### config.mk
export PLATFORM = ihp-sg13g2
export DESIGN_NAME = hazard_forward_unit
export DESIGN_NICKNAME = d
export VERILOG_FILES = /design/src/rtl/riscv_pkg.sv /design/src/rtl/forward_compare.sv /design/src/rtl/hazard_forward_unit.sv
export SDC_FILE = /design/constraint.sdc
export NUM_CORES = 1
export LEC_CHECK = 0
export BUFFER_PORTS_ARGS = -buffer_cell sg13g2_buf_2
export CAP_MARGIN = 25
export CORE_MARGIN = 25
export CORE_UTILIZATION = 50
export CTS_BUF_LIST = sg13g2_buf_16
export CTS_CLUSTER_DIAMETER = 200
export DETAILED_ROUTE_END_ITERATION = 16
export PLACE_DENSITY = 0.84
export SETUP_SLACK_MARGIN = 0.5
export SLEW_MARGIN = 10
export SYNTH_ARGS = -nofsm -noshare
export SYNTH_HDL_FRONTEND = slang
export SYNTH_SLANG_ARGS = --single-unit
### constraint.sdc
create_clock -name clk -period 1.5 [get_ports clk]
set_clock_uncertainty 0.15 [all_clocks]
set_input_delay 0.075 -clock clk [delete_from_list [all_inputs] [get_ports clk]]
set_output_delay 0.075 -clock clk [all_outputs]
set_load 0.005 [all_outputs]
### src/rtl/riscv_pkg.sv
// Shared pipeline definitions: operand forward-select codes, hazard FSM states
// and the register address width used by the hazard/forwarding logic.
package riscv_pkg;

    localparam int REG_ADDR_WIDTH = 5;

    localparam logic [1:0] FWD_REGFILE = 2'b00;
    localparam logic [1:0] FWD_EXMEM   = 2'b01;
    localparam logic [1:0] FWD_MEMWB   = 2'b10;

    typedef enum logic {
        RUN,
        STALL
    } hazard_state_t;

endpackage

### src/rtl/forward_compare.sv
// Priority compare for one ALU operand: picks EX/MEM, then MEM/WB, then the
// register file. x0 is never forwarded and a load still in EX/MEM is skipped.
module forward_compare
    import riscv_pkg::*;
(
    input  logic [REG_ADDR_WIDTH-1:0] sourceReg,
    input  logic [REG_ADDR_WIDTH-1:0] memRd,
    input  logic                      memRegWrite,
    input  logic                      memMemRead,
    input  logic [REG_ADDR_WIDTH-1:0] wbRd,
    input  logic                      wbRegWrite,
    output logic [1:0]                forwardSelect
);

    logic memHit;
    logic wbHit;

    assign memHit = memRegWrite && (memRd != '0) && (memRd == sourceReg) && !memMemRead;
    assign wbHit  = wbRegWrite && (wbRd != '0) && (wbRd == sourceReg);

    always_comb begin
        forwardSelect = FWD_REGFILE;
        if (memHit) begin
            forwardSelect = FWD_EXMEM;
        end else if (wbHit) begin
            forwardSelect = FWD_MEMWB;
        end
    end

endmodule

### src/rtl/hazard_forward_unit.sv
// Execute-stage hazard controller: ALU operand forward selects, load-use
// stall/bubble generation and a saturating stall-cycle counter.
module hazard_forward_unit
    import riscv_pkg::*;
#(
    parameter int LOAD_STALL_CYCLES = 1,
    parameter int COUNT_WIDTH       = 32
) (
    input  logic                      clk,
    input  logic                      reset,
    input  logic [REG_ADDR_WIDTH-1:0] decodeRs1,
    input  logic [REG_ADDR_WIDTH-1:0] decodeRs2,
    input  logic                      decodeUsesRs1,
    input  logic                      decodeUsesRs2,
    input  logic [REG_ADDR_WIDTH-1:0] executeRs1,
    input  logic [REG_ADDR_WIDTH-1:0] executeRs2,
    input  logic [REG_ADDR_WIDTH-1:0] executeRd,
    input  logic                      executeRegWrite,
    input  logic                      executeMemRead,
    input  logic                      flush,
    output logic [1:0]                forwardSelect1,
    output logic [1:0]                forwardSelect2,
    output logic                      stallFetch,
    output logic                      stallDecode,
    output logic                      bubbleExecute,
    output logic [COUNT_WIDTH-1:0]    stallCount
);

    localparam logic [1:0] STALL_RELOAD = 2'(LOAD_STALL_CYCLES - 1);
    localparam logic [COUNT_WIDTH-1:0] COUNT_ONE = {{(COUNT_WIDTH-1){1'b0}}, 1'b1};

    logic [REG_ADDR_WIDTH-1:0] memRd;
    logic                      memRegWrite;
    logic                      memMemRead;
    logic [REG_ADDR_WIDTH-1:0] wbRd;
    logic                      wbRegWrite;

    hazard_state_t state;
    hazard_state_t stateNext;
    logic [1:0]    remaining;
    logic [1:0]    remainingNext;
    logic          stallActive;
    logic          bubbleActive;
    logic          loadUseHazard;

    // The shadow pipeline never stalls: EX, MEM and WB always advance.
    always_ff @(posedge clk) begin
        if (reset) begin
            memRd       <= '0;
            memRegWrite <= 1'b0;
            memMemRead  <= 1'b0;
            wbRd        <= '0;
            wbRegWrite  <= 1'b0;
        end else begin
            memRd       <= executeRd;
            memRegWrite <= executeRegWrite;
            memMemRead  <= executeMemRead;
            wbRd        <= memRd;
            wbRegWrite  <= memRegWrite;
        end
    end

    forward_compare u_forward_rs1 (
        .sourceReg     (executeRs1),
        .memRd         (memRd),
        .memRegWrite   (memRegWrite),
        .memMemRead    (memMemRead),
        .wbRd          (wbRd),
        .wbRegWrite    (wbRegWrite),
        .forwardSelect (forwardSelect1)
    );

    forward_compare u_forward_rs2 (
        .sourceReg     (executeRs2),
        .memRd         (memRd),
        .memRegWrite   (memRegWrite),
        .memMemRead    (memMemRead),
        .wbRd          (wbRd),
        .wbRegWrite    (wbRegWrite),
        .forwardSelect (forwardSelect2)
    );

    assign loadUseHazard = executeMemRead && executeRegWrite && (executeRd != '0) &&
                           ((decodeUsesRs1 && (decodeRs1 == executeRd)) ||
                            (decodeUsesRs2 && (decodeRs2 == executeRd)));

    always_ff @(posedge clk) begin
        if (reset) begin
            state     <= RUN;
            remaining <= 2'd0;
        end else begin
            state     <= stateNext;
            remaining <= remainingNext;
        end
    end

    // A flush squashes the stalled instruction, so it also cancels any stall in progress.
    always_comb begin
        stateNext     = state;
        remainingNext = remaining;
        stallActive   = 1'b0;
        bubbleActive  = 1'b0;
        if (flush) begin
            stateNext     = RUN;
            remainingNext = 2'd0;
        end else begin
            case (state)
                RUN: begin
                    if (loadUseHazard) begin
                        stallActive  = 1'b1;
                        bubbleActive = 1'b1;
                        if (LOAD_STALL_CYCLES > 1) begin
                            stateNext     = STALL;
                            remainingNext = STALL_RELOAD;
                        end
                    end
                end
                STALL: begin
                    stallActive   = 1'b1;
                    bubbleActive  = 1'b1;
                    remainingNext = remaining - 2'd1;
                    if (remaining == 2'd1) begin
                        stateNext = RUN;
                    end
                end
                default: begin
                    stateNext     = RUN;
                    remainingNext = 2'd0;
                end
            endcase
        end
    end

    assign stallFetch    = stallActive;
    assign stallDecode   = stallActive;
    assign bubbleExecute = bubbleActive;

    always_ff @(posedge clk) begin
        if (reset) begin
            stallCount <= '0;
        end else if (stallDecode && (stallCount != '1)) begin
            stallCount <= stallCount + COUNT_ONE;
        end
    end

    // After a correct stall a load can never sit in EX/MEM while its consumer is in execute.
    always_ff @(posedge clk) begin
        if (!reset) begin
            assert (!(memRegWrite && memMemRead && (memRd != '0) &&
                      ((memRd == executeRs1) || (memRd == executeRs2))));
        end
    end

endmodule
==> results.tsv, run 1 <==
stage	metric	value	unit
worst_setup_path	cp.required	1.39	ns
sta	whs	0.0403	ns
synthesis	synth_area	5300	sq um
sta	fin_crit_sh	114	%
power	total_leakage_power	208	nW
sta	setup_slack	-0.212	ns
synthesis	ys_seq_area_share	44.3	%
route	highest_layer	Metal5	
die	fp.dieW	153	um
finish	area_growth	51.2	%
power	p_per_area	408	nW/um^2
die	die_area	23400	sq um
route	wl_per_cell	29.3	um
min_path	holdCritPathClass	input port to register	
status	status	finished, violations left	
synthesis	synth_top_area_share	44.3	%
synthesis	synthCells	316	
clocking	numCtsBuffers	9	
worst_setup_path	cp-start-kind	register	
clocking	tritoncts	built	
finish	antenna_cells	0	
clocking	path_clk_slew	0.03	ns
route	drtPass1Iterations	5	
finish	nets	572	
sta	drv_fanout	0	
power	power.total	0.00327	W
route	viasPerCell	6.23	
clocking	clock_sinks	48	
global_route	grt_pass1_vias	3003	
die	core-area	10000	sq um
clocking	clk_path_buf_depth	2	
worst_setup_path	crit_path_cell_trace	and4_2 -> nand4_1 -> buf_2 -> nor4_2 -> or4_1 -> buf_8 -> buf_16 -> buf_1 -> o21ai_1 -> a21oi_2	
sta	hold_violations	0	
synthesis	ys_warn_count	1	
worst_setup_path	worstSetupEndpointType	register	
synthesis	yosys.area.top_type	dfrbpq_1	
placement	io_buffers	70	
placement	hpwl	9190	um
sta	worst_pin_slew	0.279	ns
global_route	grt_max_degree	9	
power	ir_worst_vdd	0.00800	V
sta	maxSlewHeadroom	88.9	%
sta	timing.final.max_slew_violations	0	
die	die_h	153	um
sta	rsz0062_at_grt	yes	
placement	place_congestion	0.517	
synthesis	ys_ff_latch	48	
route	wl_metal3	5520	um
job	max_cap_violations	0	
synthesis	syn_avg_cell_area	16.8	sq um
clocking	h-tree-depth	3	
die	ioPinCount	71	
clocking	clk_latency	0.17	ns
route	finalWirelength	16000	um
clocking	root_buffer	buf_16	
route	metal4WireLength	1880	um
synthesis	synth_area_leaders	dfrbpq_1, mux2_1, xor2_1	
worst_setup_path	max_stage_delay	0.20	ns
die	nWellTaps	0	
worst_setup_path	crit_type	register to register	
status	violations	negative setup slack	
global_route	grtUsageTotal	8.17	%
sta	setup_violations	31	
worst_setup_path	crit_arrival	1.60	ns
sta	period_minus_slack	1.71	ns
route	drt-metal2-wl	8540	um
die	rows	26	
global_route	antenna_found_initial	0	
sta	max_clock_freq	0.584	GHz
route	num_vias	3389	
die	start_util	52.8	%
global_route	grt_overflow	0	
route	detail-route-antenna-nets	0	
global_route	grt_pass1_wl	21500	um
route	drt_iter0_drc	397	
synthesis	synth_cell_types	34	
finish	drive_gt1_share	28.9	%
worst_setup_path	crit_fanout	8	
worst_setup_path	cp_slowest_cell	and4_2	
route	drcViolationCount	0	
area by class of cell:
type / count / area, sq um
Clock buffer: 9 / 408
Clock inverter: 6 / 32.7
Fill cell: 334 / 2030
Inverter: 12 / 65.3
Multi-Input combinational cell: 236 / 2800
Sequential cell: 48 / 2390
Tie cell: 48 / 348
Timing Repair Buffer: 185 / 1980
final timing paths:
kind / from / to / slack, ns / cells after the start
setup / recovery: stallCount[1] / stallCount[6] / -0.21 / 10
hold / removal: executeRd[2] / memRd[2] / 0.04 / 3
setup reg to reg: stallCount[1] / stallCount[6] / -0.21 / 10
hold reg to reg: memRegWrite / wbRegWrite / 0.14 / 1
Yosys cell counts:
master	count
buf_1	13
nor2_1	29
nand4_1	16
a221oi_1	1
and2_1	10
nor3_1	7
xor2_1	22
xnor2_1	11
nor4_1	8
and2_2	1
inv_1	12
buf_2	1
a21oi_1	13
tiehi	1
o21ai_1	10
or2_1	1
and4_1	8
or3_2	1
nand3_1	16
nand2b_1	2
a21o_1	3
or4_1	5
nand2_1	6
a22oi_1	1
buf_4	1
nor4_2	5
mux2_1	19
and3_1	1
dfrbpq_1	48
or3_1	4
buf_8	4
nor2_2	1
and4_2	2
nor2b_1	33
state kept, by name, summed over array words and instances (netlist names):
signal and cells:
wbRd 5, state 1, stallCount 32, wbRegWrite 1, remaining 2, memRd 5, memMemRead 1, memRegWrite 1
power by group:
part           switching (W)  total (W)  internal, W
logic               0.000107   0.000207    0.0000995
clock network       0.000412    0.00130     0.000884
registers          0.0000102    0.00177      0.00176
total               0.000529    0.00327      0.00274
cell families after synthesis:
kind of cell              after synthesis  synth area share (%)
DFF                                    48                  44.3
muxes                                  19                  6.50
AOI/OAI and AO/OA                      28                  5.13
and+or+nand+nor                       156                  29.6
buffers and inverters                  31                  5.23
other                                   1                 0.137
xor gates and xnor gates               33                  9.03
placed cells by master, fill, tap and decap left out, types with 3 or more instances in the layout:
| master | count |
|---|---|
| buf_8 | 15 |
| nor2_1 | 27 |
| nand3_1 | 16 |
| dfrbpq_1 | 28 |
| or4_1 | 5 |
| or3_1 | 4 |
| and2_1 | 10 |
| nor3_1 | 3 |
| nor4_2 | 12 |
| mux2_1 | 19 |
| xnor2_1 | 11 |
| and4_1 | 8 |
| o21ai_1 | 10 |
| nand2_1 | 6 |
| a21oi_1 | 11 |
| buf_1 | 78 |
| a21o_1 | 3 |
| dfrbpq_2 | 20 |
| dlygate4sd3_1 | 6 |
| tiehi | 48 |
| nor2_2 | 3 |
| buf_16 | 14 |
| nor3_2 | 4 |
| inv_1 | 18 |
| xor2_1 | 22 |
| buf_2 | 81 |
| nor2b_1 | 32 |
| nand4_1 | 16 |
metrics by stage:
stage	instances	setup slack [ns]	setup TNS, ns	util (%)	area [sq um]
finish	544	-0.212	-4.73	79.8	8020
global route	544	-0.307	-7.64	79.8	8020
CTS	524	-0.0496	-0.245	77.0	7730
detailed placement	485	-0.195	-1.34	66.5	6680
global placement	484	-0.00340	-0.00340	66.4	6680
floorplan	363	0.0439	0	-	5730
worst max-delay path, delay by kind of cell (launching register included):
| family | cells | cell delay (ns) |
|---|---|---|
| buffers and inverters | 4 | 0.39 |
| and+or+nand+nor | 4 | 0.71 |
| AOI/OAI and AO/OA | 2 | 0.15 |
| DFF | 1 | 0.18 |
timing repair:
action	4_1_cts	5_1_grt
resized for setup	47	21
pin swaps	27	24
hold buffers	6	0
hold endpoints to repair	8	0
setup endpoints to repair	39	39
setup buffers	18	20
routing by layer:
| metal | up-vias | GRT usage, % |
|---|---|---|
| Metal2 | 1565 | 23.7 |
| Metal5 | - | 0 |
| Metal1 | 1558 | - |
| Metal4 | 5 | 0.635 |
| Metal3 | 261 | 10.1 |
Power figures use the tool's default switching activity.
==> run 2: changes to the inputs <==
--- a/config.mk
+++ b/config.mk
@@ -13,6 +13,7 @@
 export CTS_CLUSTER_DIAMETER = 200
 export DETAILED_ROUTE_END_ITERATION = 16
 export PLACE_DENSITY = 0.84
+export RECOVER_POWER = 25
 export SETUP_SLACK_MARGIN = 0.5
 export SLEW_MARGIN = 10
 export SYNTH_ARGS = -nofsm -noshare
==> run 2 against run 1 <==
The run still ends with negative setup slack unresolved. Via count shrank 0.74%. Final cell count is the same. Critical endpoint unchanged. Flip-flop and latch count unchanged. Combinational power is essentially flat. Highest routed layer unchanged. Wire length fell by 0.16%. Fmax about the same. Power shrank 0.12%. Register-to-register slack barely moved. Worst setup slack worse by 0.0016 ns. Clock power about the same. Sequential share of layout area barely moved. Count of clock-buffer cells in the layout unchanged.
==> results.tsv, run 2 (synthesis results as in run 1) <==
stage	metric	value	unit	change
status	status	finished, violations left		
status	violations	negative setup slack		
worst_setup_path	rr_startpoint	stallCount[9]		
worst_setup_path	cp-start-kind	register		
min_path	holdCritPathClass	input port to register		
power	p_int	0.00274	W	about the same
placement	placed_area	6680	sq um	unchanged
sta	fin_crit_sh	114	%	about the same
die	ioPinCount	71		unchanged
finish	drive_gt1_share	27.6	%	-1.3 points
worst_setup_path	crit_type	register to register		
worst_setup_path	crit_arrival	1.61	ns	about the same
global_route	grt_pass1_vias	3003		unchanged
finish	top_register	stallCount		
finish	layout_commonest_cell	buf_1		
die	fp.dieW	153	um	unchanged
route	finalWirelength	15900	um	-0.16%
sta	timing.final.max_slew_violations	0		unchanged
placement	place_congestion	0.517		unchanged
worst_setup_path	reg2reg_to	stallCount[6]		
power	seqPwrFrac	54.1	%	about the same
job	max_cap_violations	0		unchanged
worst_setup_path	cp_slowest_cell	and4_2		
finish	nets	572		unchanged
route	drt_iter0_drc	392		-1.3%
die	nWellTaps	0		unchanged
route	viasPerCell	6.18		-0.74%
power	p_per_area	408	nW/um^2	about the same
sta	period_minus_slack	1.71	ns	+0.00164 ns
die	rows	26		unchanged
route	drt-metal2-wl	8470	um	-0.84%
power	ir_worst_vdd	0.00802	V	+0.32%
sta	drv_fanout	0		unchanged
route	drtPass1Iterations	4		-1
power	power.switching	0.000526	W	-0.59%
clocking	path_clk_slew	0.03	ns	about the same
global_route	grtUsageTotal	8.17	%	unchanged
clocking	h-tree-depth	3		unchanged
sta	setup_slack	-0.214	ns	-0.00164 ns
finish	fin_area	8010	sq um	-0.16%
min_path	hold_start	executeRd[2]		
route	num_vias	3364		-0.74%
sta	max_clock_freq	0.583	GHz	about the same
sta	maxSlewHeadroom	88.8	%	about the same
global_route	grt_max_degree	9		unchanged
die	die_h	153	um	unchanged
finish	antenna_cells	0		unchanged
route	metal4WireLength	1930	um	+2.3%
clocking	numCtsBuffers	9		unchanged
worst_setup_path	path_buf_inv	4		unchanged
worst_setup_path	max_stage_delay	0.20	ns	about the same
die	start_util	52.8	%	unchanged
route	wl_per_cell	29.3	um	-0.16%
placement	hpwl	9190	um	unchanged
clocking	tritoncts	built		
power	total_leakage_power	208	nW	-0.27%
worst_setup_path	crit_fanout	8		unchanged
finish	area_growth	50.9	%	
placement	io_buffers	70		unchanged
worst_setup_path	worstSetupEndpointType	register		
route	drcViolationCount	0		unchanged
global_route	grt_pass1_wl	21500	um	unchanged
sta	worst_pin_slew	0.280	ns	+0.000311 ns
sta	rsz0062_at_grt	yes		
worst_setup_path	reg2reg_slack	-0.21	ns	about the same
sta	hold_violations	0		unchanged
route	detail-route-antenna-nets	0		unchanged
min_path	holdPathStages	3		unchanged
clocking	clk_latency	0.17	ns	about the same
die	core-area	10000	sq um	unchanged
power	switching_share	16.1	%	-0.076 points
finish	top_regs	stallCount: 32 flops, memRd: 5 flops, wbRd: 5 flops		
worst_setup_path	r2r_cells	10		unchanged
clocking	clock_sinks	48		unchanged
clocking	clk_path_buf_depth	2		unchanged
min_path	min_to	memRd[2]		
clocking	root_buffer	buf_16		
global_route	grt_overflow	0		unchanged
finish	largest_register_ffs	32		unchanged
worst_setup_path	crit_path_cell_trace	and4_2 -> nand4_1 -> buf_2 -> nor4_2 -> or4_1 -> buf_8 -> buf_16 -> buf_1 -> o21ai_1 -> a21oi_2		
power	combPwrFrac	6.3	%	about the same
die	die_area	23400	sq um	unchanged
power	clockPowerShare	39.6	%	about the same
worst_setup_path	cp.required	1.39	ns	about the same
global_route	antenna_found_initial	0		unchanged
finish	final_cell_mix	buf_1, buf_2, tiehi		
sta	setup_violations	31		unchanged
route	wl_metal3	5520	um	about the same
worst_setup_path	cp_top_family	simple AND/OR/NAND/NOR gates		
finish	fin_util	79.7	%	-0.13 points
## run 2: cell types whose count changed in the layout (fill, tap and decap cells not counted)
cell   delta
buf_1     +7
buf_2     -7
## run 2: through the flow
stage	setup TNS (ns)	hold slack (ns)	total power, W	std cells	worst slack [ns]
final	-4.72	0.0395	0.00326	544	-0.214
after global routing	-7.64	0.0292	0.00335	544	-0.307
after CTS	-0.245	0.00536	0.00324	524	-0.0496
after detailed placement	-1.34	0.0904	0.00192	485	-0.195
after global placement	-0.00340	0.0905	0.00192	484	-0.00340
after floorplan	0	-0.0163	0.00186	363	0.0439
## run 2: layer usage
metal / track usage (%) / part of all wire, %
Metal5: 0 / 0.12
Metal4: 0.635 / 12
Metal2: 23.7 / 53
Metal3: 10.1 / 35
## run 2: worst max path at each step
stage                   start             end  slack [ns]  cells past startpoint
6_report        stallCount[9]   stallCount[6]       -0.21                     10
3_3_place_gp   stallCount[11]  stallCount[20]      -0.003                      9
5_1_grt         stallCount[9]  stallCount[22]       -0.31                     10
3_5_place_dp     executeRd[1]  stallCount[11]       -0.19                      9
2_1_floorplan   stallCount[8]   stallCount[6]        0.04                      8
4_1_cts         stallCount[0]  stallCount[25]       -0.05                      8
## run 2: cell type report
cell class	instances	area (sq um)
Sequential cell	48	2390
Inverter	12	65.3
Tie cell	48	348
Fill cell	341	2040
Clock buffer	9	408
Clock inverter	6	32.7
Multi-Input combinational cell	236	2800
Timing Repair Buffer	185	1970
## run 2: what timing repair did
item	4_1_cts	5_1_grt
setup endpoints to repair	39	39
pin swaps	27	24
hold endpoints to repair	8	0
gates resized for setup	47	21
hold buffers	6	0
setup buffers	18	20
## run 2: tightest hold or removal path: stages
cell and delay, ns:
buf_2 0.07, buf_1 0.09, nor2b_1 0.08
## run 2: power by group through the flow
stage / sequential, W / combinational (W) / clock (W)
floorplan: 0.00177 / 0.0000896 / 0
global placement: 0.00177 / 0.000141 / 0
detailed placement: 0.00178 / 0.000147 / 0
CTS: 0.00177 / 0.000178 / 0.00129
global route: 0.00177 / 0.000223 / 0.00136
finish: 0.00177 / 0.000205 / 0.00129
==> run 3: changes to the inputs <==
--- a/config.mk
+++ b/config.mk
@@ -5,14 +5,15 @@
 export SDC_FILE = /design/constraint.sdc
 export NUM_CORES = 1
 export LEC_CHECK = 0
-export BUFFER_PORTS_ARGS = -buffer_cell sg13g2_buf_2
+export ABC_CLOCK_PERIOD_IN_PS = 1500
 export CAP_MARGIN = 25
 export CORE_MARGIN = 25
 export CORE_UTILIZATION = 50
 export CTS_BUF_LIST = sg13g2_buf_16
 export CTS_CLUSTER_DIAMETER = 200
 export DETAILED_ROUTE_END_ITERATION = 16
-export PLACE_DENSITY = 0.84
+export DONT_BUFFER_PORTS = 1
+export PLACE_DENSITY = 0.76
 export RECOVER_POWER = 25
 export SETUP_SLACK_MARGIN = 0.5
 export SLEW_MARGIN = 10
==> run 3 against run 2 <==
The flow finishes with violations (negative hold slack, negative setup slack). Register-to-register slack better by 0.13 ns. Sequential power about the same. Power is 2.7% lower. Die area unchanged. Flip-flop and latch count stayed put. Global-route usage fell by 1.7 points.
==> results.tsv, run 3 (synthesis results as in run 1) <==
stage	metric	value	unit	change
clocking	clk_path_buf_depth	2		unchanged
clocking	tritoncts	built		
sta	finalSetupTns	-0.826	ns	+3.89 ns
global_route	antenna_found_initial	0		unchanged
die	core-area	10000	sq um	unchanged
placement	place_congestion	0.532		+2.8%
worst_setup_path	crit_fanout	6		-2
worst_setup_path	cp-start-kind	register		
clocking	clk_latency	0.16	ns	about the same
sta	setup_slack	-0.0881	ns	+0.126 ns
clocking	root_buffer	buf_16		
route	drcViolationCount	0		unchanged
finish	drive_gt1_share	16.9	%	-11 points
sta	max_clock_freq	0.630	GHz	+7.9%
placement	hpwl	8270	um	-10%
status	violations	negative hold slack, negative setup slack		
worst_setup_path	cp.required	1.38	ns	about the same
finish	largest_register_ffs	32		unchanged
min_path	holdCritPathClass	input port to register		
sta	setup_violations	24		-23%
global_route	grt_overflow	0		unchanged
clocking	clock_sinks	48		unchanged
worst_setup_path	cp_slowest_cell	dfrbpq_2		
sta	fin_crit_sh	106	%	-8.4 points
power	p_per_area	456	nW/um^2	+12%
die	start_util	52.8	%	unchanged
worst_setup_path	r2r_cells	8		-2
clocking	h-tree-depth	3		unchanged
power	ir_worst_vdd	0.0178	V	+120%
route	drt-metal2-wl	6420	um	-24%
clocking	path_clk_slew	0.02	ns	about the same
die	ioPinCount	71		unchanged
route	drt_iter0_drc	206		-47%
clocking	numCtsBuffers	9		unchanged
route	finalWirelength	11500	um	-28%
route	wl_metal3	4680	um	-15%
global_route	grt_pass1_wl	17400	um	-19%
die	rows	26		unchanged
status	status	finished, violations left		
placement	io_buffers	0		-100%
worst_setup_path	startpoint	stallCount[2]		
worst_setup_path	max_stage_delay	0.19	ns	about the same
worst_setup_path	reg2reg_to	stallCount[3]		
sta	period_minus_slack	1.59	ns	-0.126 ns
global_route	grt_max_degree	68		+59
worst_setup_path	crit_type	register to register		
min_path	holdPathStages	1		-2
finish	antenna_cells	0		unchanged
finish	layout_commonest_cell	tiehi		
sta	whs	-0.178	ns	-0.217 ns
worst_setup_path	crit_arrival	1.47	ns	-0.14 ns
finish	final_cell_mix	tiehi, buf_1, dfrbpq_1		
worst_setup_path	crit_path_cell_trace	and4_2 -> nand4_1 -> buf_1 -> nor4_2 -> or4_1 -> buf_2 -> o21ai_1 -> a21oi_1		
die	fp.dieW	153	um	unchanged
route	wl_per_cell	26.1	um	-11%
sta	worst_pin_slew	0.204	ns	-0.0755 ns
route	num_vias	2615		-22%
finish	area_growth	31.3	%	
finish	nets	470		-18%
sta	maxSlewHeadroom	91.9	%	+3.0 points
job	max_cap_violations	0		unchanged
finish	top_regs	stallCount: 32 flops, memRd: 5 flops, wbRd: 5 flops		
sta	hold_violations	41		+41
clocking	cts_hold_buf	14		+8
worst_setup_path	worstSetupEndpointType	register		
finish	top_register	stallCount		
worst_setup_path	reg2reg_slack	-0.09	ns	+0.13 ns
finish	fin_util	69.3	%	-10 points
global_route	grtUsageTotal	6.45	%	-1.7 points
global_route	grt_pass1_vias	2530		-16%
worst_setup_path	crit_end	stallCount[3]		
sta	rsz0062_at_grt	yes		
route	viasPerCell	5.90		-4.5%
sta	drv_fanout	0		unchanged
route	detail-route-antenna-nets	0		unchanged
die	die_h	153	um	unchanged
route	drtPass1Iterations	4		unchanged
power	total_leakage_power	244	nW	+17%
sta	timing.final.max_slew_violations	0		unchanged
route	metal4WireLength	441	um	-77%
die	die_area	23400	sq um	unchanged
die	nWellTaps	0		unchanged
worst_setup_path	rr_startpoint	stallCount[2]		
-- run 3: changes by cell type in the layout (fill, tap and decap cells not counted), moves of 3 or more --
| cell | delta |
|---|---|
| buf_8 | -8 |
| buf_2 | -62 |
| dlygate4sd3_1 | +5 |
| dlygate4sd2_1 | +3 |
| buf_4 | +5 |
| dfrbpq_1 | +6 |
| buf_16 | -4 |
| dfrbpq_2 | -6 |
| buf_1 | -41 |
-- run 3: per-stage QoR --
stage / instance area, sq um / worst slack [ns] / std cells / power [W]
2_1_floorplan: 5730 / 0.0439 / 363 / 0.00186
3_3_place_gp: 5880 / -0.0339 / 395 / 0.00185
3_5_place_dp: 5880 / -0.0588 / 395 / 0.00186
4_1_cts: 6770 / -0.0208 / 434 / 0.00318
5_1_grt: 6960 / -0.186 / 443 / 0.00325
6_report: 6960 / -0.0881 / 443 / 0.00318
-- run 3: layout make-up --
type	count	area, sq um
sequential	48	2380
timing repair buffer	83	934
clock buffer	9	408
clock inverter	7	38.1
tie	48	348
inverter	12	65.3
fill	449	3080
multi-input combinational	236	2790
-- run 3: report_power, final --
group | switching [W] | internal (W)
Sequential | 0.00000870 | 0.00175
Combinational | 0.0000555 | 0.0000717
Clock | 0.000400 | 0.000886
-- run 3: worst min-delay path by stage --
| stage | start | end |
|---|---|---|
| global placement | flush | remaining[1] |
| detailed placement | flush | remaining[0] |
| CTS | reset | stallCount[5] |
| global route | reset | stallCount[6] |
| finish | reset | stallCount[14] |
| floorplan | flush | remaining[1] |
-- run 3: what timing repair did --
item,4_1_cts,5_1_grt
gates cloned,0,0
hold endpoints to repair,48,41
endpoints found under the setup margin,37,42
pin swaps,18,20
setup buffers,9,9
gates resized for setup,26,27
-- run 3: layer usage --
metal | global-route usage [%] | vias to the layer above | part of all wire, %
Metal1 | - | 1341 | -
Metal2 | 17.4 | 1194 | 56
Metal3 | 9.27 | 78 | 41
Metal4 | 0.0385 | 2 | 3.8
Metal5 | 0 | - | 0
-- run 3: worst max-delay path, delay by kind of cell (launching register included) --
kind                   cells  cell delay (ns)
AO/OA/AOI/OAI              2             0.20
buffers and inverters      2             0.26
flip-flops                 1             0.19
AND/OR/NAND/NOR            4             0.66
